===== src/rtl/esp_uart_pkg.sv =====
// esp_uart_pkg: constants shared by the ESP32 UART transmit and receive paths.
// Holds the bit timing, the frame format (8N1) and the transmit FSM state encoding.
package esp_uart_pkg;

    // Clocks per bit. The receiver's 3-bit timing counter samples at count 4.
    localparam int unsigned CLKS_PER_BIT = 8;

    // Frame format: one start bit, DATA_BITS data bits LSB first, STOP_BITS stop bits.
    localparam int unsigned DATA_BITS = 8;
    localparam int unsigned STOP_BITS = 1;

    // Transmit FSM state encoding.
    localparam logic [2:0] ST_IDLE     = 3'd0;
    localparam logic [2:0] ST_START    = 3'd1;
    localparam logic [2:0] ST_DATA     = 3'd2;
    localparam logic [2:0] ST_STOP     = 3'd3;
    localparam logic [2:0] ST_BREAK    = 3'd4;
    localparam logic [2:0] ST_BRK_IDLE = 3'd5;

endpackage


===== src/rtl/esp_uart_fifo.sv =====
// esp_uart_fifo: synchronous byte FIFO, depth 2**AW.
// Ports:
//   clk, rst   clock, asynchronous active-high reset
//   push_i     write request; accepted when not full, or when full and popping the same cycle
//   wdata_i    byte to write
//   pop_i      read request; ignored when empty
//   rdata_o    head entry (valid while not empty)
//   full_o     occupancy == depth
//   empty_o    occupancy == 0
//   count_o    occupancy 0..2**AW, registered
module esp_uart_fifo #(
    parameter int unsigned AW = 3
) (
    input  logic          clk,
    input  logic          rst,
    input  logic          push_i,
    input  logic [7:0]    wdata_i,
    input  logic          pop_i,
    output logic [7:0]    rdata_o,
    output logic          full_o,
    output logic          empty_o,
    output logic [AW:0]   count_o
);

    localparam int unsigned Depth      = 2 ** AW;
    localparam logic [AW:0] FULL_COUNT = {1'b1, {AW{1'b0}}};

    logic [7:0]    mem_q [Depth];
    logic [AW-1:0] wptr_q, wptr_d;
    logic [AW-1:0] rptr_q, rptr_d;
    logic [AW:0]   count_q, count_d;
    logic          push_ok, pop_ok;

    assign full_o  = (count_q == FULL_COUNT);
    assign empty_o = (count_q == '0);
    assign count_o = count_q;
    assign rdata_o = mem_q[rptr_q];

    // A push into a full FIFO is still taken when the head leaves on the same edge.
    assign pop_ok  = pop_i && !empty_o;
    assign push_ok = push_i && (!full_o || pop_ok);

    always_comb begin
        wptr_d  = wptr_q;
        rptr_d  = rptr_q;
        count_d = count_q;
        if (push_ok) begin
            wptr_d = wptr_q + 1'b1;
        end
        if (pop_ok) begin
            rptr_d = rptr_q + 1'b1;
        end
        case ({push_ok, pop_ok})
            2'b10:   count_d = count_q + 1'b1;
            2'b01:   count_d = count_q - 1'b1;
            default: count_d = count_q;
        endcase
    end

    always_ff @(posedge clk or posedge rst) begin
        if (rst) begin
            wptr_q  <= '0;
            rptr_q  <= '0;
            count_q <= '0;
        end else begin
            wptr_q  <= wptr_d;
            rptr_q  <= rptr_d;
            count_q <= count_d;
        end
    end

    // Storage needs no reset: entries are only read after being written.
    always_ff @(posedge clk) begin
        if (push_ok) begin
            mem_q[wptr_q] <= wdata_i;
        end
    end

endmodule


===== src/rtl/esp_uart_tx.sv =====
// esp_uart_tx: 8N1 UART transmitter toward the ESP32, with TX FIFO, CTS flow control
// and break generation.
// Ports:
//   clk, rst      clock, asynchronous active-high reset
//   tx_data       byte to queue
//   tx_valid      write strobe; byte pushed on the edge where tx_valid && tx_ready
//   tx_ready      FIFO not full
//   tx_overflow   one-cycle pulse per write rejected because the FIFO was full
//   send_break    level request for a break
//   uart_cts_n    asynchronous active-low clear-to-send from the ESP32
//   uart_txd      registered serial output, idle high
//   busy          FSM not idle or FIFO non-empty
//   fifo_count    FIFO occupancy
module esp_uart_tx
    import esp_uart_pkg::*;
#(
    parameter int unsigned CLKS_PER_BIT = esp_uart_pkg::CLKS_PER_BIT,
    parameter int unsigned FIFO_AW      = 3,
    parameter int unsigned BREAK_BITS   = 12
) (
    input  logic               clk,
    input  logic               rst,
    input  logic [7:0]         tx_data,
    input  logic               tx_valid,
    output logic               tx_ready,
    output logic               tx_overflow,
    input  logic               send_break,
    input  logic               uart_cts_n,
    output logic               uart_txd,
    output logic               busy,
    output logic [FIFO_AW:0]   fifo_count
);

    // One down-counter times bits, stop bits and the break; sized for the longest.
    localparam int unsigned TW = $clog2(CLKS_PER_BIT * BREAK_BITS);
    localparam int unsigned BW = $clog2(DATA_BITS);

    localparam logic [TW-1:0] BIT_RELOAD  = TW'(CLKS_PER_BIT - 1);
    localparam logic [TW-1:0] STOP_RELOAD = TW'(STOP_BITS * CLKS_PER_BIT - 1);
    localparam logic [TW-1:0] BRK_RELOAD  = TW'(BREAK_BITS * CLKS_PER_BIT - 1);
    localparam logic [BW-1:0] LAST_BIT    = BW'(DATA_BITS - 1);

    logic [2:0]    state_q, state_d;
    logic [TW-1:0] timer_q, timer_d;
    logic [BW-1:0] bit_q, bit_d;
    logic [7:0]    shift_q, shift_d;
    logic          txd_q, txd_d;
    logic          break_req_q, break_req_d;
    logic          overflow_q, overflow_d;
    logic          cts_meta_q, cts_sync_q;

    logic          fifo_pop;
    logic [7:0]    fifo_rdata;
    logic          fifo_full;
    logic          fifo_empty;
    logic          launch;

    esp_uart_fifo #(
        .AW(FIFO_AW)
    ) u_fifo (
        .clk     (clk),
        .rst     (rst),
        .push_i  (tx_valid),
        .wdata_i (tx_data),
        .pop_i   (fifo_pop),
        .rdata_o (fifo_rdata),
        .full_o  (fifo_full),
        .empty_o (fifo_empty),
        .count_o (fifo_count)
    );

    // CTS synchronizer; resets to "not clear".
    always_ff @(posedge clk or posedge rst) begin
        if (rst) begin
            cts_meta_q <= 1'b1;
            cts_sync_q <= 1'b1;
        end else begin
            cts_meta_q <= uart_cts_n;
            cts_sync_q <= cts_meta_q;
        end
    end

    always_comb begin
        state_d  = state_q;
        timer_d  = timer_q;
        bit_d    = bit_q;
        shift_d  = shift_q;
        txd_d    = txd_q;
        fifo_pop = 1'b0;
        launch   = 1'b0;

        case (state_q)
            ST_IDLE: begin
                launch = 1'b1;
            end
            ST_START: begin
                if (timer_q == '0) begin
                    state_d = ST_DATA;
                    timer_d = BIT_RELOAD;
                    bit_d   = '0;
                    txd_d   = shift_q[0];
                end else begin
                    timer_d = timer_q - 1'b1;
                end
            end
            ST_DATA: begin
                if (timer_q == '0) begin
                    timer_d = BIT_RELOAD;
                    if (bit_q == LAST_BIT) begin
                        state_d = ST_STOP;
                        timer_d = STOP_RELOAD;
                        txd_d   = 1'b1;
                    end else begin
                        bit_d   = bit_q + 1'b1;
                        shift_d = shift_q >> 1;
                        txd_d   = shift_q[1];
                    end
                end else begin
                    timer_d = timer_q - 1'b1;
                end
            end
            ST_STOP: begin
                // End of stop bit decides like IDLE so back-to-back frames have no gap.
                if (timer_q == '0) begin
                    launch = 1'b1;
                end else begin
                    timer_d = timer_q - 1'b1;
                end
            end
            ST_BREAK: begin
                // Timer parks at zero while the request is still held.
                if (timer_q == '0) begin
                    if (!send_break) begin
                        state_d = ST_BRK_IDLE;
                        timer_d = BIT_RELOAD;
                        txd_d   = 1'b1;
                    end
                end else begin
                    timer_d = timer_q - 1'b1;
                end
            end
            ST_BRK_IDLE: begin
                if (timer_q == '0) begin
                    state_d = ST_IDLE;
                    txd_d   = 1'b1;
                end else begin
                    timer_d = timer_q - 1'b1;
                end
            end
            default: begin
                state_d = ST_IDLE;
                txd_d   = 1'b1;
            end
        endcase

        if (launch) begin
            if (send_break || break_req_q) begin
                state_d = ST_BREAK;
                timer_d = BRK_RELOAD;
                txd_d   = 1'b0;
            end else if (!fifo_empty && !cts_sync_q) begin
                fifo_pop = 1'b1;
                shift_d  = fifo_rdata;
                state_d  = ST_START;
                timer_d  = BIT_RELOAD;
                txd_d    = 1'b0;
            end else begin
                state_d = ST_IDLE;
                txd_d   = 1'b1;
            end
        end

        // Remember a break request raised mid-frame, even a one-cycle pulse.
        break_req_d = break_req_q || (send_break && (state_q != ST_BREAK));
        if ((state_d == ST_BREAK) && (state_q != ST_BREAK)) begin
            break_req_d = 1'b0;
        end

        overflow_d = tx_valid && fifo_full && !fifo_pop;
    end

    always_ff @(posedge clk or posedge rst) begin
        if (rst) begin
            state_q     <= ST_IDLE;
            timer_q     <= '0;
            bit_q       <= '0;
            shift_q     <= '0;
            txd_q       <= 1'b1;
            break_req_q <= 1'b0;
            overflow_q  <= 1'b0;
        end else begin
            state_q     <= state_d;
            timer_q     <= timer_d;
            bit_q       <= bit_d;
            shift_q     <= shift_d;
            txd_q       <= txd_d;
            break_req_q <= break_req_d;
            overflow_q  <= overflow_d;
        end
    end

    assign uart_txd    = txd_q;
    assign tx_ready    = !fifo_full;
    assign tx_overflow = overflow_q;
    assign busy        = (state_q != ST_IDLE) || !fifo_empty;

endmodule

===== config.mk =====
export PLATFORM = ihp-sg13g2
export DESIGN_NAME = esp_uart_tx
export DESIGN_NICKNAME = d
export VERILOG_FILES = /design/src/rtl/esp_uart_pkg.sv /design/src/rtl/esp_uart_fifo.sv /design/src/rtl/esp_uart_tx.sv
export SDC_FILE = /design/constraint.sdc
export NUM_CORES = 1
export LEC_CHECK = 0
export ABC_AREA = 1
export BUFFER_PORTS_ARGS = -buffer_cell sg13g2_buf_2
export CORE_ASPECT_RATIO = 1.75
export CORE_MARGIN = 24
export CORE_UTILIZATION = 40
export CTS_CLUSTER_DIAMETER = 50
export CTS_CLUSTER_SIZE = 8
export DETAILED_ROUTE_END_ITERATION = 8
export PLACE_DENSITY_LB_ADDON = 0.2
export SLEW_MARGIN = 20
export SYNTH_ARGS = -nofsm -noshare
export SYNTH_HDL_FRONTEND = slang
export SYNTH_SLANG_ARGS = --single-unit

===== constraint.sdc =====
create_clock -name clk -period 1.9 [get_ports clk]
set_input_delay 0.095 -clock clk [delete_from_list [all_inputs] [get_ports clk]]
set_output_delay 0.095 -clock clk [all_outputs]
set_load 0.01 [all_outputs]

# After elaboration in Yosys (flattened, before gate mapping)

Memories as Yosys holds them, arrays and structs flattened.
Index checks and enable logic that the tools add are counted.

Flip-flop bits (word level): 36
Memory bits (writable): 64
Input port bits: 13
Output and inout port bits: 8
Logic and storage cells: 112
Memories: 1

$add $sub $neg: 6
Eq/ne operators: 20
Muxes and demuxes: 47
Reductions and logical operators: 26

Memory list:

| name         | words | bits a word | rd ports | clocked after memory_dff | wr ports | RTL line            | RTL |
|---|---|---|---|---|---|---|---|
| u_fifo.mem_q | 8     | 8           | 1        | 0                        | 1        | esp_uart_fifo.sv:28 | `logic [7:0] mem_q [Depth];` |

Operators by type and width:

| cell                                                                   | number |
|---|---|
| 7-bit two-way mux                                                      | 7 |
| 8-bit two-way mux                                                      | 6 |
| 3-bit two-way mux                                                      | 11 |
| 7-bit one-hot mux with 3 select lines                                  | 1 |
| 3-bit != test (second input constant)                                  | 6 |
| 1-bit two-way mux                                                      | 17 |
| 3-bit one-hot mux with 5 select lines                                  | 1 |
| 3-bit equality test (second input constant)                            | 4 |
| 3-bit by 1-bit adder with 3-bit output (second input constant)         | 3 |
| 4-bit one-hot mux with 2 select lines                                  | 1 |
| 1-bit logical AND                                                      | 7 |
| 7-bit zero test                                                        | 1 |
| 7-bit by 1-bit subtractor with 7-bit output (second input constant)    | 1 |
| 3-bit by 2-bit equality test with 1-bit output (second input constant) | 2 |
| 2-bit != test (second input constant)                                  | 3 |
| 3-bit one-hot mux with 2 select lines                                  | 1 |
| 6-bit AND reduction                                                    | 1 |
| 2-bit OR reduction                                                     | 3 |
| 1-bit one-hot mux with 5 select lines                                  | 1 |
| 4-bit by 1-bit adder with 4-bit output (second input constant)         | 1 |
| 4-bit equality test (second input constant)                            | 1 |
| 1-bit zero test                                                        | 4 |
| 4-bit zero test                                                        | 1 |
| 1-bit logical OR                                                       | 4 |
| 10 further kinds                                                       | 11 |

# Longest topological paths before layout

Word-level depth: 11
Depth in mapped cells: 15
Depth with buffers taken out: 12

# Modules after synthesis

A second synthesis with hierarchy kept.

Cell total of the unflattened synthesis: 581
Area total of the unflattened synthesis: 9002.8 µm²

By module, submodules not included:

| module        | times used | cells an instance | area each (µm²) | sequential area each (µm²) |
|---|---|---|---|---|
| esp_uart_fifo | 1          | 386               | 6353.8          | 3625.2 |
| esp_uart_tx   | 1          | 195               | 2649.0          | 1273.7 |

# Worst setup path after synthesis

OpenSTA, ideal clock, no wires.

Path type: register to register
Start: register state_q[2]
End: memory u_fifo.mem_q[3][0]
Library setup time: 0.127 ns
Arrival time: 1.270 ns
Data required time: 1.773 ns
Setup slack: 0.502 ns
Stages on the path, launching flop included: 14
Path buffers: 2
Clock period less this slack: 1.398 ns
Cells stage by stage: dfrbpq_1 > inv_2 > nand2_2 > nor2_1 > nand3_1 > nand2_2 > nand3_1 > buf_4 > nand2b_2 > nand2_2 > nor3_2 > nand2_2 > buf_4 > o21ai_1

Cells in the longest elaborated chain, start to end: 8
Elaborated cells on any way between the ends: 9
Those cells by class: eq/ne (1); mux (4); reduce/logical (4)

Ends and longest elaborated chain:

| item                                                                              | RTL line            | RTL |
|---|---|---|
| start, declared                                                                   | esp_uart_tx.sv:43   | `logic [2:0] state_q, state_d;` |
| start signal, assigned                                                            | esp_uart_tx.sv:192  | `state_q <= state_d;` |
| 3-bit by 2-bit equality test with 1-bit output or 3-bit zero test (tied branches) | esp_uart_tx.sv:92   | `case (state_q)` |
| 1-bit one-hot mux with 2 select lines *                                           | esp_uart_tx.sv:92   |  |
| 1-bit two-way mux *                                                               | esp_uart_tx.sv:156  | `if (launch) begin` |
| 1-bit logical AND *                                                               | esp_uart_fifo.sv:40 | `assign pop_ok = pop_i && !empty_o;` |
| 1-bit logical OR *                                                                | esp_uart_fifo.sv:41 | `assign push_ok = push_i && (!full_o \|\| pop_ok);` |
| 1-bit logical AND *                                                               | esp_uart_fifo.sv:41 |  |
| 1-bit two-way mux *                                                               | esp_uart_fifo.sv:74 | `if (push_ok) begin` |
| 1-bit two-way mux (not written as such) *                                         | esp_uart_fifo.sv:75 | `mem_q[wptr_q] <= wdata_i;` |
| end, declared                                                                     | esp_uart_fifo.sv:28 |  |

Mark *: on every way between the ends. The rest lies on a longest branch, timed or not.

# Worst setup path in the final report

Start: register state_q[1]
End: memory u_fifo.mem_q[1][2]

Same word-level chain as after synthesis.

==> reports/qor.yml <==
placement:
  port_buffers: 20
  gp_congestion: 0.505
  dp_hpwl_mm: 12.1
worst_setup_path:
  crit_fanout: 7
  cp.arrival_ns: 1.85
  worstSetupPathType: "register to register"
  endpoint_kind: "register"
  start_kind: "register"
  r2r_start: "state_q[1]$_DFF_PP0_"
  cp.required_ns: 2.07
  critPathLaunch: "state_q[1]$_DFF_PP0_"
synthesis:
  yosysTopAreaCell: "dfrbpq_1"
  ys_warn_count: 1
  synth_ff_type: "dfrbpq_1"
  netlist_area_mm2: 0.00864
  synthCells: 534
  synth.distinct_cells: 32
  ys_seq_elements: 100
  synth_top_area_share_pct: 56.7
  ys_seq_area_share_pct: 56.7
  synthTopCellsByArea: "dfrbpq_1, o21ai_1, nand2_1"
  syn_area_per_cell_um2: 16.2
sta:
  rsz0062_at_grt: "no"
  max_freq_ghz: 0.595
  min_period_ns: 1.68
  post-route-period-util_pct: 88.4
  finalHoldWorstSlack_ns: 0.0434
  drv_slew: 0
  slew_headroom_pct: 86.9
  hold_viol: 0
  clock_skew_ns: 0.00559
  worst_pin_slew_ns: 0.329
  setup_viol: 0
  setup-tns-final_ns: 0
  drv_fanout: 1
clocking:
  clock-sinks: 100
  htreeDepth: 4
  clk_latency_ns: 0.30
  root_buffer: "buf_8"
  clock_path_buffers: 2
  cts_tree: "done"
  cts_buffers: 17
  path_clk_slew_ns: 0.03
route:
  metal2Wirelength_mm: 9.25
  vias: 3931
  drt_wl_total_mm: 15.6
  wl_metal4_um: 610
  wl_per_cell_um: 23.4
  postRouteAntennaNets: 0
  drc: 0
  vias_per_cell: 5.91
  dr.pass1.iters: 4
  wl_metal3_mm: 5.73
  drt_iter0_drc: 199
power_and_ir_drop:
  peakVddDrop_v: 0.0127
  p_leak_nw: 717
  p_per_area_mw_per_mm2: 677
floorplanning:
  design.die.area_mm2: 0.0386
  fp.dieW_um: 159
  design.core.area_mm2: 0.0210
  chipHeight_um: 242
  start_util_pct: 41.2
  num_rows: 50
  pin_count: 21
  nWellTaps: 0
min_path:
  min-delay-start: "send_break"
  hp-class: "input pin to register"
finish:
  num-nets-final: 668
  area_growth_pct: 18.0
  layout_commonest_cell: "dfrbpq_1"
  antenna_cells: 0
  layout_common_cells: "dfrbpq_1, o21ai_1, nand2_1"
  layout-drive-gt1-share_pct: 8.12
global_routing:
  grt_max_degree: 17
  antenna_found_initial: 0
  grt_pass1_wl_mm: 24.5
  overflow: 0
  grtUsageTotal_pct: 5.65
  grt_pass1_vias: 3857
run_status:
  status: "complete, but fails checks"
  violations: "fanout limit"
run:
  maxCapViolCount: 0
-- routing by layer --
layer	track usage (%)	share of wire, %	vias up
Metal3	7.62	37	82
Metal2	15.9	59	1802
Metal5	0	0	-
Metal4	0.0823	3.9	0
Metal1	-	-	2047
-- worst max-delay path: stages (launching register included) --
cell and delay, ns:
dfrbpq_1 0.21, nor3_1 0.26, inv_1 0.09, nand2_2 0.09
nand3_1 0.12, nand2b_2 0.06, nand2_2 0.09, inv_1 0.09
nand3_1 0.27, buf_1 0.17, o21ai_1 0.09
-- Yosys cell counts (2+ instances only) --
master	number
xnor2_1	8
buf_4	6
nand2b_1	22
nor4_1	2
o21ai_1	84
nand4_1	3
nand2_2	9
nor2b_1	7
nor3_1	5
nor2_1	34
a221oi_1	6
nand2_1	84
nor2_2	2
nand3b_1	2
a21oi_1	29
and2_1	2
inv_1	55
nand3_1	28
mux2_1	3
buf_1	9
dfrbpq_1	100
a22oi_1	18
buf_2	7
-- state kept, by name, indices dropped and copies added (netlist names) --
signal / flops
cts_sync_q: 1
cts_meta_q: 1
shift_q: 8
bit_q: 3
break_req_q: 1
state_q: 3
timer_q: 7
uart_txd: 1
u_fifo.count_o: 4
u_fifo.wptr_q: 3
u_fifo.mem_q: 64
u_fifo.rptr_q: 3
tx_overflow: 1
-- final timing paths --
| path | cells after the start | endpoint | slack, ns |
|---|---|---|---|
| setup reg to reg | 10 | u_fifo.mem_q[1][2]$_DFFE_PP_ | 0.22 |
| hold / removal | 3 | break_req_q$_DFF_PP0_ | 0.04 |
| setup / recovery | 10 | u_fifo.mem_q[1][2]$_DFFE_PP_ | 0.22 |
| min in group asynchronous | 2 | u_fifo.count_o[1]$_DFFE_PP0P_ | 0.17 |
| hold reg to reg | 0 | cts_sync_q$_DFF_PP1_ | 0.20 |
| max in group asynchronous | 4 | timer_q[0]$_DFF_PP0_ | 1.24 |
-- report_power, final --
part	total, mW	internal (mW)	switching [mW]
clock network	1.91	1.28	0.629
registers	4.01	3.75	0.256
logic	0.981	0.428	0.553
total	6.90	5.46	1.44
-- cells by family (layout without fill, tap and decap cells) --
logic type / after synthesis / after routing / synth area share [%]
compound gates: 138 / 138 / 15.3
mux: 3 / 3 / 0.630
flops: 100 / 100 / 56.7
other cells: 1 / 64 / 0.0840
xor+xnor: 9 / 9 / 1.51
simple gates: 205 / 205 / 19.7
buf+inv: 78 / 146 / 6.05
-- layout make-up --
type	instances	area, µm²
Multi-Input combinational cell	355	3210
Inverter	56	307
Fill cell	1269	10800
Timing Repair Buffer	61	501
Clock buffer	17	749
Tie cell	64	464
Sequential cell	100	4900
Clock inverter	12	65.3
-- through the flow --
stage	power (mW)	util (%)	std cells	area [µm²]	worst slack, ns
2_1_floorplan	4.70	-	597	9100	0.502
5_1_grt	7.21	48.6	665	10200	0.000732
6_report	6.90	48.6	665	10200	0.220
4_1_cts	6.95	48.6	665	10200	0.210
3_3_place_gp	4.98	44.6	634	9350	0.271
3_5_place_dp	5.01	44.6	634	9350	0.214
-- repair_timing --
action | in CTS | in global routing
endpoints found under the hold margin | 2 | 0
setup buffers | 0 | 0
hold buffers | 2 | 0
resized for setup | 0 | 0
(Power assumes the default switching activity.)
